File: src/rtl/ns_arb_2to1_if.sv
// One 4-phase req/ack message channel: src/dst/dat qualified by req, returned ack.
// master drives the message, slave returns ack.
`ifndef NS_ADDRESS_SIZE
`define NS_ADDRESS_SIZE 8
`endif
`ifndef NS_DATA_SIZE
`define NS_DATA_SIZE 16
`endif

interface ns_arb_2to1_if #(
    parameter int ASZ = `NS_ADDRESS_SIZE,
    parameter int DSZ = `NS_DATA_SIZE
);
    logic [ASZ-1:0] src;
    logic [ASZ-1:0] dst;
    logic [DSZ-1:0] dat;
    logic           req;
    logic           ack;

    modport master (output src, output dst, output dat, output req, input ack);
    modport slave  (input src, input dst, input dat, input req, output ack);
endinterface

File: src/rtl/ns_arb_2to1.sv
// Two-input round-robin merge for 4-phase message channels with a one-message buffer.
// Every output is registered, so no input reaches an output combinationally.
//
// state      | meaning
// ST_IDLE    | buffer empty, arbitrating between eligible inputs
// ST_SEND    | buffered message presented, o0.req high
// ST_RELEASE | o0.req dropped, waiting for o0.ack to fall
`ifndef NS_ADDRESS_SIZE
`define NS_ADDRESS_SIZE 8
`endif
`ifndef NS_DATA_SIZE
`define NS_DATA_SIZE 16
`endif

module ns_arb_2to1 #(
    parameter int ASZ = `NS_ADDRESS_SIZE,
    parameter int DSZ = `NS_DATA_SIZE,
    parameter int CSZ = 8
) (
    input  logic            i_clk,
    input  logic            i_rst_n,
    ns_arb_2to1_if.slave    i0,
    ns_arb_2to1_if.slave    i1,
    ns_arb_2to1_if.master   o0,
    output logic [1:0]      o_gnt,
    output logic [CSZ-1:0]  o_cnt_0,
    output logic [CSZ-1:0]  o_cnt_1,
    output logic            o_err
);

    typedef enum logic [1:0] {ST_IDLE, ST_SEND, ST_RELEASE} state_t;

    state_t         state;
    state_t         state_nxt;
    logic           last;
    logic [ASZ-1:0] src_r;
    logic [ASZ-1:0] dst_r;
    logic [DSZ-1:0] dat_r;
    logic           req_r;
    logic           req_nxt;
    logic [1:0]     gnt_nxt;
    logic           ack0;
    logic           ack1;
    logic           req0_q;
    logic           req1_q;
    logic           elig0;
    logic           elig1;
    logic           take0;
    logic           take1;
    logic           err_now;

    always_comb begin
        state_nxt = state;
        req_nxt   = req_r;
        gnt_nxt   = o_gnt;
        take0     = 1'b0;
        take1     = 1'b0;
        elig0     = i0.req & ~ack0;
        elig1     = i1.req & ~ack1;
        case (state)
            ST_IDLE: begin
                // on a tie the input that was not served last wins
                take0 = elig0 & (~elig1 | last);
                take1 = elig1 & ~take0;
                if (take0 || take1) begin
                    state_nxt = ST_SEND;
                    req_nxt   = 1'b1;
                    gnt_nxt   = {take1, take0};
                end
            end
            ST_SEND: begin
                if (o0.ack) begin
                    state_nxt = ST_RELEASE;
                    req_nxt   = 1'b0;
                end
            end
            ST_RELEASE: begin
                if (!o0.ack) begin
                    state_nxt = ST_IDLE;
                    gnt_nxt   = 2'b00;
                end
            end
            default: begin
                state_nxt = ST_IDLE;
                req_nxt   = 1'b0;
                gnt_nxt   = 2'b00;
            end
        endcase
        // a granted source withdrawing an un-acked request is a protocol violation
        err_now = ((state == ST_IDLE) & o0.ack)
                | (req0_q & ~i0.req & ~ack0 & o_gnt[0])
                | (req1_q & ~i1.req & ~ack1 & o_gnt[1]);
    end

    always_ff @(posedge i_clk or negedge i_rst_n) begin
        if (!i_rst_n) begin
            state   <= ST_IDLE;
            last    <= 1'b1;
            src_r   <= '0;
            dst_r   <= '0;
            dat_r   <= '0;
            req_r   <= 1'b0;
            o_gnt   <= 2'b00;
            ack0    <= 1'b0;
            ack1    <= 1'b0;
            req0_q  <= 1'b0;
            req1_q  <= 1'b0;
            o_cnt_0 <= '0;
            o_cnt_1 <= '0;
            o_err   <= 1'b0;
        end else begin
            state  <= state_nxt;
            req_r  <= req_nxt;
            o_gnt  <= gnt_nxt;
            if (take0) begin
                src_r <= i0.src;
                dst_r <= i0.dst;
                dat_r <= i0.dat;
                last  <= 1'b0;
            end else if (take1) begin
                src_r <= i1.src;
                dst_r <= i1.dst;
                dat_r <= i1.dat;
                last  <= 1'b1;
            end
            // ack rises on grant and falls on the first edge that sees req low
            ack0    <= take0 | (ack0 & i0.req);
            ack1    <= take1 | (ack1 & i1.req);
            req0_q  <= i0.req;
            req1_q  <= i1.req;
            o_cnt_0 <= o_cnt_0 + CSZ'(take0);
            o_cnt_1 <= o_cnt_1 + CSZ'(take1);
            o_err   <= o_err | err_now;
        end
    end

    assign o0.src = src_r;
    assign o0.dst = dst_r;
    assign o0.dat = dat_r;
    assign o0.req = req_r;
    assign i0.ack = ack0;
    assign i1.ack = ack1;

endmodule
File: src/flat_wrapper.sv
// flat-port wrapper written by rule: the top's interface ports become plain ports
module ns_arb_2to1_flat 
#(
    parameter int ASZ = `NS_ADDRESS_SIZE,
    parameter int DSZ = `NS_DATA_SIZE,
    parameter int CSZ = 8
)
  (i_clk, i_rst_n, o_gnt, o_cnt_0, o_cnt_1, o_err, i0_src, i0_dst, i0_dat, i0_req, i0_ack, i1_src, i1_dst, i1_dat, i1_req, i1_ack, o0_src, o0_dst, o0_dat, o0_req, o0_ack);
  ns_arb_2to1_if #(.ASZ(ASZ), .DSZ(DSZ)) i0_i ();
  ns_arb_2to1_if #(.ASZ(ASZ), .DSZ(DSZ)) i1_i ();
  ns_arb_2to1_if #(.ASZ(ASZ), .DSZ(DSZ)) o0_i ();
  input  logic i_clk;
  input  logic i_rst_n;
  output logic [1:0] o_gnt;
  output logic [CSZ-1:0] o_cnt_0;
  output logic [CSZ-1:0] o_cnt_1;
  output logic o_err;
  input wire logic [$bits(i0_i.src)-1:0] i0_src;
  input wire logic [$bits(i0_i.dst)-1:0] i0_dst;
  input wire logic [$bits(i0_i.dat)-1:0] i0_dat;
  input wire logic [$bits(i0_i.req)-1:0] i0_req;
  output wire logic [$bits(i0_i.ack)-1:0] i0_ack;
  input wire logic [$bits(i1_i.src)-1:0] i1_src;
  input wire logic [$bits(i1_i.dst)-1:0] i1_dst;
  input wire logic [$bits(i1_i.dat)-1:0] i1_dat;
  input wire logic [$bits(i1_i.req)-1:0] i1_req;
  output wire logic [$bits(i1_i.ack)-1:0] i1_ack;
  output wire logic [$bits(o0_i.src)-1:0] o0_src;
  output wire logic [$bits(o0_i.dst)-1:0] o0_dst;
  output wire logic [$bits(o0_i.dat)-1:0] o0_dat;
  output wire logic [$bits(o0_i.req)-1:0] o0_req;
  input wire logic [$bits(o0_i.ack)-1:0] o0_ack;
  assign i0_i.src = i0_src;
  assign i0_i.dst = i0_dst;
  assign i0_i.dat = i0_dat;
  assign i0_i.req = i0_req;
  assign i0_ack = i0_i.ack;
  assign i1_i.src = i1_src;
  assign i1_i.dst = i1_dst;
  assign i1_i.dat = i1_dat;
  assign i1_i.req = i1_req;
  assign i1_ack = i1_i.ack;
  assign o0_src = o0_i.src;
  assign o0_dst = o0_i.dst;
  assign o0_dat = o0_i.dat;
  assign o0_req = o0_i.req;
  assign o0_i.ack = o0_ack;
  ns_arb_2to1 #(.ASZ(ASZ), .DSZ(DSZ), .CSZ(CSZ)) u_core (.i_clk(i_clk), .i_rst_n(i_rst_n), .i0(i0_i), .i1(i1_i), .o0(o0_i), .o_gnt(o_gnt), .o_cnt_0(o_cnt_0), .o_cnt_1(o_cnt_1), .o_err(o_err));
endmodule
File: config.mk
export PLATFORM = asap7
export DESIGN_NAME = ns_arb_2to1_flat
export DESIGN_NICKNAME = d
export VERILOG_FILES = /design/src/rtl/ns_arb_2to1_if.sv /design/src/rtl/ns_arb_2to1.sv /design/src/flat_wrapper.sv
export SDC_FILE = /design/constraint.sdc
export NUM_CORES = 1
export LEC_CHECK = 0
export ABC_AREA = 1
export BUFFER_PORTS_ARGS = -buffer_cell BUFx2_ASAP7_75t_R
export CORE_ASPECT_RATIO = 0.9
export CORE_UTILIZATION = 50
export CORNER = WC
export CTS_CLUSTER_DIAMETER = 50
export DETAILED_ROUTE_END_ITERATION = 12
export GPL_TIMING_DRIVEN = 0
export PLACE_DENSITY = 0.8
export SETUP_SLACK_MARGIN = 20.0
export SLEW_MARGIN = 20
export SYNTH_ARGS = -nofsm -noshare
export SYNTH_HDL_FRONTEND = slang
export SYNTH_SLANG_ARGS = --single-unit
File: constraint.sdc
# times in ps, capacitances in fF
create_clock -name i_clk -period 460 [get_ports i_clk]
set_input_delay 69 -clock i_clk [delete_from_list [all_inputs] [get_ports i_clk]]
set_output_delay 69 -clock i_clk [all_outputs]
set_load 1 [all_outputs]
==> run metrics, run 1 <==
WHS Path Cells 4; Final nets 613; hold endpoint u_core.state[0]$_DFFE_PN0P_; final hold viol count 0; CP Launch Type flop; Hold WC Path Type input pin to flop; width of the die 12.17 um; Reg-to-Reg End u_core.o0.dat[10]$_DFFE_PN0P_; CP Data Required Time ~530 ps; vias per inst slightly below 6; clock sinks a little under 60; Leak around 0.58 uW; Worst-path clk slew 57 ps; CTS Buf Count 9; Initial Util 0.5171; achievable clock frequency 2338 MHz; Sum Neg Setup Slack 0 ps; H-tree Lvls 3; Post-synth ARST share 1.000; YS warnings 1; unique cell type count in the Yosys netlist 29; cell count of the worst reg-to-reg path 6; Final Cycle Share 0.9300; grt total ovfl 0; DR WL/cell approximately 1.6 um; M3 wire len roughly 450 um; GPL Wtd Cong ~0.54; global-route wire length before repair approximately 1600 um; leading cell type by number of instances after synthesis INVx1; slew of the pin with the lowest slew margin 115.7 ps; Setup-failing EPs final 0; min cycle time layout 427.8 ps; Seq/Total Area, Yosys 0.4807; number of DRC markers in iteration 0 90; synthesized area between 40 and 50 sq um; Max clock buf depth 2; DP HPWL roughly 790 um; die area 135.7 sq um; routed length on M4 119 um; DRC errors left 0; Clock Tree Root BUFx2; Crit Path Max Fanout 10; fin. max-slew vios 0; Yosys reg bits 59; critical path class flop to flop; largest net degree at the start of global routing 24; GRT Total Usage 0.09088; ANT cells 0; M2 WL 341 um; vias in the first global route 3537; share of cells above drive strength 1 0.4098; core area 89.97 sq um; Max VDD drop 4075 uV; Avg Cell Area, Syn 0.1364 sq um; outcome finished, final reports clean; Port Buffers 122; HP Start o0_ack; ys flop type DFFASRHQNx1; P per Cell Area 10700 nW/um^2; Worst Skew around 11 ps; TritonCTS clock tree done; Clock Latency Late Sink 96 ps; FILL cells 502; Via Count between 3000 and 4000; I/O Pins 123; worst r2r src u_core.state[0]$_DFFE_PN0P_; r2r setup slk approximately 32 ps; worst path arrival time 496 ps; synth cell count leaders INVx1, DFFASRHQNx1, NAND2x1; Slew Limit Headroom 0.6385; Core Rows 33; max cap viols 0; Die Ht 11.15 um; final wirelength 982 um; ranking of synthesized cells by area DFFASRHQNx1, NAND2x1, OA21x2, AO21x1, AND3x1; Syn-to-layout area delta 34.63%; Synth area leader DFFASRHQNx1; Detail Route Antenna Nets 0; RSZ-0062 raised after global routing no; Initial DRT Pass Iterations 3; Final Core Density 0.6962; Mapped Cells 341; Yosys top cell area share 0.4807; Critical Path End Type flop
[logic make-up (layout without fill, tap and decap cells)]
logic type | count (synthesis) | in the layout | synth area share
AND/OR/NAND/NOR | 104 | 104 | 0.2150
AO/OA/AOI/OAI | 85 | 85 | 0.1793
buffers and inverters | 83 | 233 | 0.09245
flip-flops | 59 | 59 | 0.4807
XOR/XNOR | 9 | 9 | 0.03165
other | 1 | 59 | 0.0009401
[state kept, by name, indices dropped and copies added, names as in the netlist, 2 cells and up]
register        count
u_core.o_cnt_0      8
u_core.state        2
u_core.o0.src       8
u_core.o0.dst       8
u_core.o0.dat      16
u_core.o_gnt        2
u_core.o_cnt_1      8
[critical path: stages, from the launching register on]
cell         delay, ps
DFFASRHQNx1        119
NAND2x1             57
NOR2x1              46
INVx1               49
BUFx3               56
AO21x1              37
OA21x2              34
[area by class of cell]
type                       instances  area, sq um  share of cell area
sequential                        59        22.37              0.3571
clock buffer                       9       0.6561             0.01047
tie                               59        2.581             0.04120
inverter                          67        3.018             0.04818
clock inverter                     7       0.6415             0.01024
tap                               66        1.925             0.03073
multi-input combinational        198        19.81              0.3163
buffer                            16        1.283             0.02048
timing repair buffer             134        10.35              0.1653
[stage by stage]
stage	worst slack [ps]	total power, uW	instance area, sq um	cells	hold WS, ps
floorplan	73.37	502.5	49.06	399	26.16
global placement	48.38	592.8	59.88	587	85.23
detailed placement	42.83	600.6	60.68	590	62.61
CTS	31.73	671.5	62.49	613	12.84
global route	19.59	699.3	62.64	615	8.003
finish	32.20	670.2	62.64	615	15.32
[layout by cell type, fill, tap and decap left out, drive strengths merged]
cell type,count
BUF,159
INV,74
OR2,1
NOR3,1
AOI211,1
AND2,5
AO21,38
TIEHI,59
OA21,36
XOR2,9
NOR2,13
OA211,1
NAND2,46
NAND3,4
DFFASRHQN,59
AOI21,3
AND3,32
OAI21,6
OR4,2
[how the worst max path moves through the flow]
stage                                            from                             to  slack, ps  cells after the start
after floorplan           u_core.state[0]$_DFFE_PN0P_    u_core.o_cnt_1[5]$_DFF_PN0_         73                      6
after global placement        u_core.i1.ack$_DFF_PN0_   u_core.o0.dst[4]$_DFFE_PN0P_         48                      7
after detailed placement      u_core.i1.ack$_DFF_PN0_  u_core.o0.dat[10]$_DFFE_PN0P_         43                      6
after CTS                     u_core.i1.ack$_DFF_PN0_  u_core.o0.dat[10]$_DFFE_PN0P_         32                      6
after global routing      u_core.state[0]$_DFFE_PN0P_  u_core.o0.dat[10]$_DFFE_PN0P_         20                      6
final                     u_core.state[0]$_DFFE_PN0P_  u_core.o0.dat[10]$_DFFE_PN0P_         32                      6
[metal layers]
metal	part of all wire	global-route usage
M7	0	0
M2	0.35	0.1955
M5	0.075	0.04456
M4	0.12	0.04225
M6	0	0
M3	0.46	0.1684
[power by group]
group          switching [uW]  internal (uW)
clock network            49.3           22.3
logic                     173            183
registers                42.8            199
[repair_timing]
item	CTS	global route
hold endpoints to repair	27	0
gates resized for setup	0	0
setup buffers	0	2
hold buffers	7	0
setup endpoints to repair	0	17
(Power assumes the default switching activity.)
==> run 2: changes to the inputs <==
CELL_PAD_IN_SITES_DETAIL_PLACEMENT = 0   (was default)
CELL_PAD_IN_SITES_GLOBAL_PLACEMENT = 2   (was default)
CORE_UTILIZATION = 32   (was 50)
MAX_ROUTING_LAYER = M5   (was default)
PLACE_DENSITY = default   (was 0.8)
PLACE_DENSITY_LB_ADDON = 0.1   (was default)
==> run metrics, run 2 (synthesis gave the netlist of run 1 again) <==
outcome finished, final reports clean; Clock Latency Late Sink 90 ps; Crit Path Max Fanout 5; TritonCTS clock tree done; final hold viol count 0; Slew Limit Headroom 0.5612; delay-heaviest family, CP simple AND/OR/NAND/NOR gates; slew of the pin with the lowest slew margin 140.4 ps; Die Ht 13.44 um; number of DRC markers in iteration 0 73; Syn-to-layout area delta 36.13%; cell count of the worst reg-to-reg path 6; worst slack, placed 24.67 ps; DRC errors left 0; clock sinks 59; max cap viols 0; Final Cycle Share 0.9043; worst path arrival time 476 ps; achievable clock frequency roughly 2400 MHz; commonest non-fill, non-tap cells in the layout BUFx2, INVx1, DFFASRHQNx1, TIEHIx1, NAND2x1; P per Cell Area 10870 nW/um^2; FILL cells 818; r2r setup slk 44 ps; fin. max-slew vios 0; ANT cells 0; width of the die 14.71 um; CP Launch Type flop; Buf/Inv on CP 1; Core Rows 42; Reg-to-Reg End u_core.o_cnt_1[5]$_DFF_PN0_; final wirelength about 1100 um; uppermost layer routed M5; Multi-input gate area about 20 sq um; Leak about 0.58 uW; Max clock buf depth 2; GRT Total Usage 0.09053; CP startpoint u_core.state[0]$_DFFE_PN0P_; max reg flops 16; Worst setup endpoint u_core.o_cnt_1[5]$_DFF_PN0_; Clock Tree Root BUFx4; DR WL/cell 1.706 um; Slowest cell on crit path DFFASRHQNx1; Detail Route Antenna Nets 0; Max VDD drop 2555 uV; worst r2r src u_core.state[0]$_DFFE_PN0P_; DP HPWL ~830 um; Initial Util 0.3247; Sum Neg Setup Slack 0 ps; Levels on crit path 6; Worst Skew about 5.5 ps; Worst-path clk slew roughly 29 ps; grt total ovfl 0; core area 143.3 sq um; global-route wire length before repair 1698 um; M3 wire len between 400 and 500 um; Port Buffers 122; vias per inst 5.643; min cycle time layout ~420 ps; I/O Pins ~120; M2 WL 436 um; routed length on M4 109 um; setup ws final 44.02 ps; RSZ-0062 raised after global routing no; vias in the first global route roughly 3400; Final nets 610; H-tree Lvls 3; delay of the slowest cell on the worst path between 100 and 150 ps; Hold WC Path Type input pin to flop; Critical Path End Type flop; die area 197.7 sq um; critical path class flop to flop; Via Count 3555; largest net degree at the start of global routing 31; Initial DRT Pass Iterations 2; most common cell after layout, fill and taps aside BUFx2; sequential cell area 22.37 sq um; crit-path cells NAND2x1, AOI211x1, NAND3x2, INVx4, NAND2x2, XOR2x1; Setup-failing EPs final 0; CP Data Required Time 520 ps; share of cells above drive strength 1 0.4084; CTS Buf Count 9; GPL Wtd Cong 0.5671
-- run 2: worst min path at each step --
stage	startpoint	endpoint	slack, ps	depth (start not counted)
finish	i1_req	u_core.req1_q$_DFF_PN0_	13	2
global route	i1_req	u_core.req1_q$_DFF_PN0_	4	2
CTS	i1_req	u_core.req1_q$_DFF_PN0_	9	2
detailed placement	i_rst_n	u_core.o_cnt_0[7]$_DFF_PN0_	70	1
global placement	i1_req	u_core.req1_q$_DFF_PN0_	85	1
floorplan	i_rst_n	u_core.last$_DFFE_PN1P_	26	0
-- run 2: stage by stage --
| stage | std cells | utilization | power, uW | instance area [sq um] | hold WS [ps] |
|---|---|---|---|---|---|
| final | 630 | 0.4420 | 688.3 | 63.34 | 13.45 |
| after global routing | 630 | 0.4420 | 723.9 | 63.34 | 4.181 |
| after CTS | 627 | 0.4400 | 695.1 | 63.04 | 9.330 |
| after detailed placement | 607 | 0.4262 | 603.6 | 61.08 | 69.70 |
| after global placement | 605 | 0.4216 | 600.6 | 60.40 | 85.21 |
| after floorplan | 399 | - | 502.5 | 49.06 | 26.16 |
-- run 2: layout make-up --
class,count,area share
well taps,84,0.03867
clock buffers,15,0.02509
tie cells,59,0.04075
clock inverters,1,0.001151
inverters,67,0.04788
repair buffers,131,0.1602
plain buffers,16,0.02026
multi-input cells,198,0.3128
flip-flops and latches,59,0.3531
-- run 2: where the power goes --
part	internal (uW)	total [uW]	switching, uW
Combinational	184	357	172
Clock	47.4	89.7	42.2
Sequential	200	242	42.1
Total	431	688	256
-- run 2: repair_timing --
item | in CTS | in global routing
setup buffers | 0 | 3
pin swaps | 0 | 1
gates cloned | 0 | 0
endpoints found under the hold margin | 3 | 0
resized for setup | 1 | 0
setup endpoints to repair | 1 | 28
hold buffers | 4 | 0
-- run 2: routing by layer --
metal  global-route usage  vias to the layer above
M7                      -                        -
M6                      -                        0
M5                0.02517                        0
M4                0.03959                       71
M3                 0.1227                      209
M2                 0.1571                     1870
M1                      -                     1405
==> run 3: changes to the inputs <==
REMOVE_ABC_BUFFERS = 1   (was default)
==> run metrics, run 3 (synthesis gave the netlist of run 1 again) <==
outcome finished, final reports clean; grt total ovfl 0; Syn-to-layout area delta 37.54%; Crit Path Max Fanout 10; Final nets 606; achievable clock frequency 2371 MHz; Final Cycle Share 0.9169; final hold viol count 0; M2 WL 414 um; GRT Total Usage 0.08629; Via Count 3503; Die Ht 13.44 um; share of cells above drive strength 1 0.4067; vias in the first global route 3457; Critical Path End Type flop; most common cell after layout, fill and taps aside BUFx2; critical path class flop to flop; min cycle time layout 421.8 ps; Core Rows 42; worst r2r src u_core.i1.ack$_DFF_PN0_; vias per inst 5.605; CTS Buf Count 9; CP startpoint u_core.i1.ack$_DFF_PN0_; routed length on M4 approximately 92 um; CP Data Required Time 518 ps; core area 143.3 sq um; final wirelength 1023 um; Sum Neg Setup Slack 0 ps; GPL Wtd Cong around 0.56; Initial Util 0.3247; Initial DRT Pass Iterations 3; total power 708.4 uW; max reg flops 16; Port Buffers 122; Slew Limit Headroom 0.5677; commonest non-fill, non-tap cells in the layout BUFx2, INVx1, DFFASRHQNx1, TIEHIx1, NAND2x1; I/O Pins 123; Clock Tree Root BUFx4; Leak 0.6035 uW; Hold WC Path Type input pin to flop; fin. max-slew vios 0; H-tree Lvls 3; Worst-path clk slew about 30 ps; Setup-failing EPs final 0; largest net degree at the start of global routing 35; TritonCTS clock tree done; P per Cell Area around 11000 nW/um^2; RSZ-0062 raised after global routing no; M3 wire len between 400 and 500 um; worst path arrival time 480 ps; Max VDD drop 2823 uV; DP HPWL 812.3 um; HP Start i0_req; DR WL/cell 1.637 um; clock sinks 59; max cap viols 0; Max clock buf depth 2; global-route wire length before repair about 1600 um; slew of the pin with the lowest slew margin around 140 ps; CP Launch Type flop; Detail Route Antenna Nets 0; Worst Skew 6.644 ps; ANT cells 0; number of DRC markers in iteration 0 53; Clock Latency Late Sink 90 ps; DRC errors left 0; width of the die 14.71 um; die area 197.7 sq um
[run 3: metrics by stage]
stage / cells / hold WS, ps / utilization / cell area [sq um] / worst slack (ps)
after global routing: 625 / 8.526 / 0.4466 / 63.99 / 22.32
after detailed placement: 600 / 80.86 / 0.4270 / 61.19 / -37.10
final: 625 / 14.71 / 0.4466 / 63.99 / 38.21
after CTS: 621 / 0.9859 / 0.4444 / 63.69 / 20.32
after floorplan: 383 / 26.16 / - / 47.78 / -209.6
after global placement: 589 / 86.54 / 0.4126 / 59.12 / -317.2
[run 3: repair_timing]
action / 4_1_cts / 5_1_grt
hold endpoints to repair: 14 / 12
gates cloned: 0 / 0
hold buffers: 3 / 1
setup endpoints to repair: 26 / 26
setup buffers: 3 / 3
gates resized for setup: 5 / 1
[run 3: cell type report]
cell class,count,area [sq um]
tie,59,2.581
timing repair buffer,143,11.68
sequential,59,22.37
fill,840,79.30
clock buffer,15,1.925
multi-input combinational,198,19.89
tap,84,2.449
inverter,67,3.106
[run 3: critical path: stages, from the launching register on]
cell	delay [ps]
DFFASRHQNx1	112
AND2x2	49
AOI21x1	36
BUFx4f	49
BUFx4f	41
AND3x1	40
AO21x1	27
OA21x2	33
[run 3: where the power goes]
group,internal [uW],switching [uW]
registers,200,42.7
clock network,60.3,40.4
logic,191,173
total,451,256
[run 3: final timing paths]
check                                                 to  slack, ps  depth (start not counted)
min                              u_core.req0_q$_DFF_PN0_         15                          2
min reg2reg                  u_core.o_gnt[0]$_DFFE_PN0P_         89                          1
min in group asynchronous   u_core.o0.src[1]$_DFFE_PN0P_         26                          3
max reg2reg                 u_core.o0.dst[1]$_DFFE_PN0P_         38                          7
max in group asynchronous  u_core.o0.dat[12]$_DFFE_PN0P_        311                          5
max                         u_core.o0.dst[1]$_DFFE_PN0P_         38                          7
[run 3: layer usage]
layer	vias to the layer above	part of all wire	track usage
M3	190	0.44	0.1181
M5	0	0.063	0.03363
M6	0	0	-
M4	85	0.090	0.03330
M1	1396	-	-
M2	1832	0.40	0.1437
M7	-	0	-
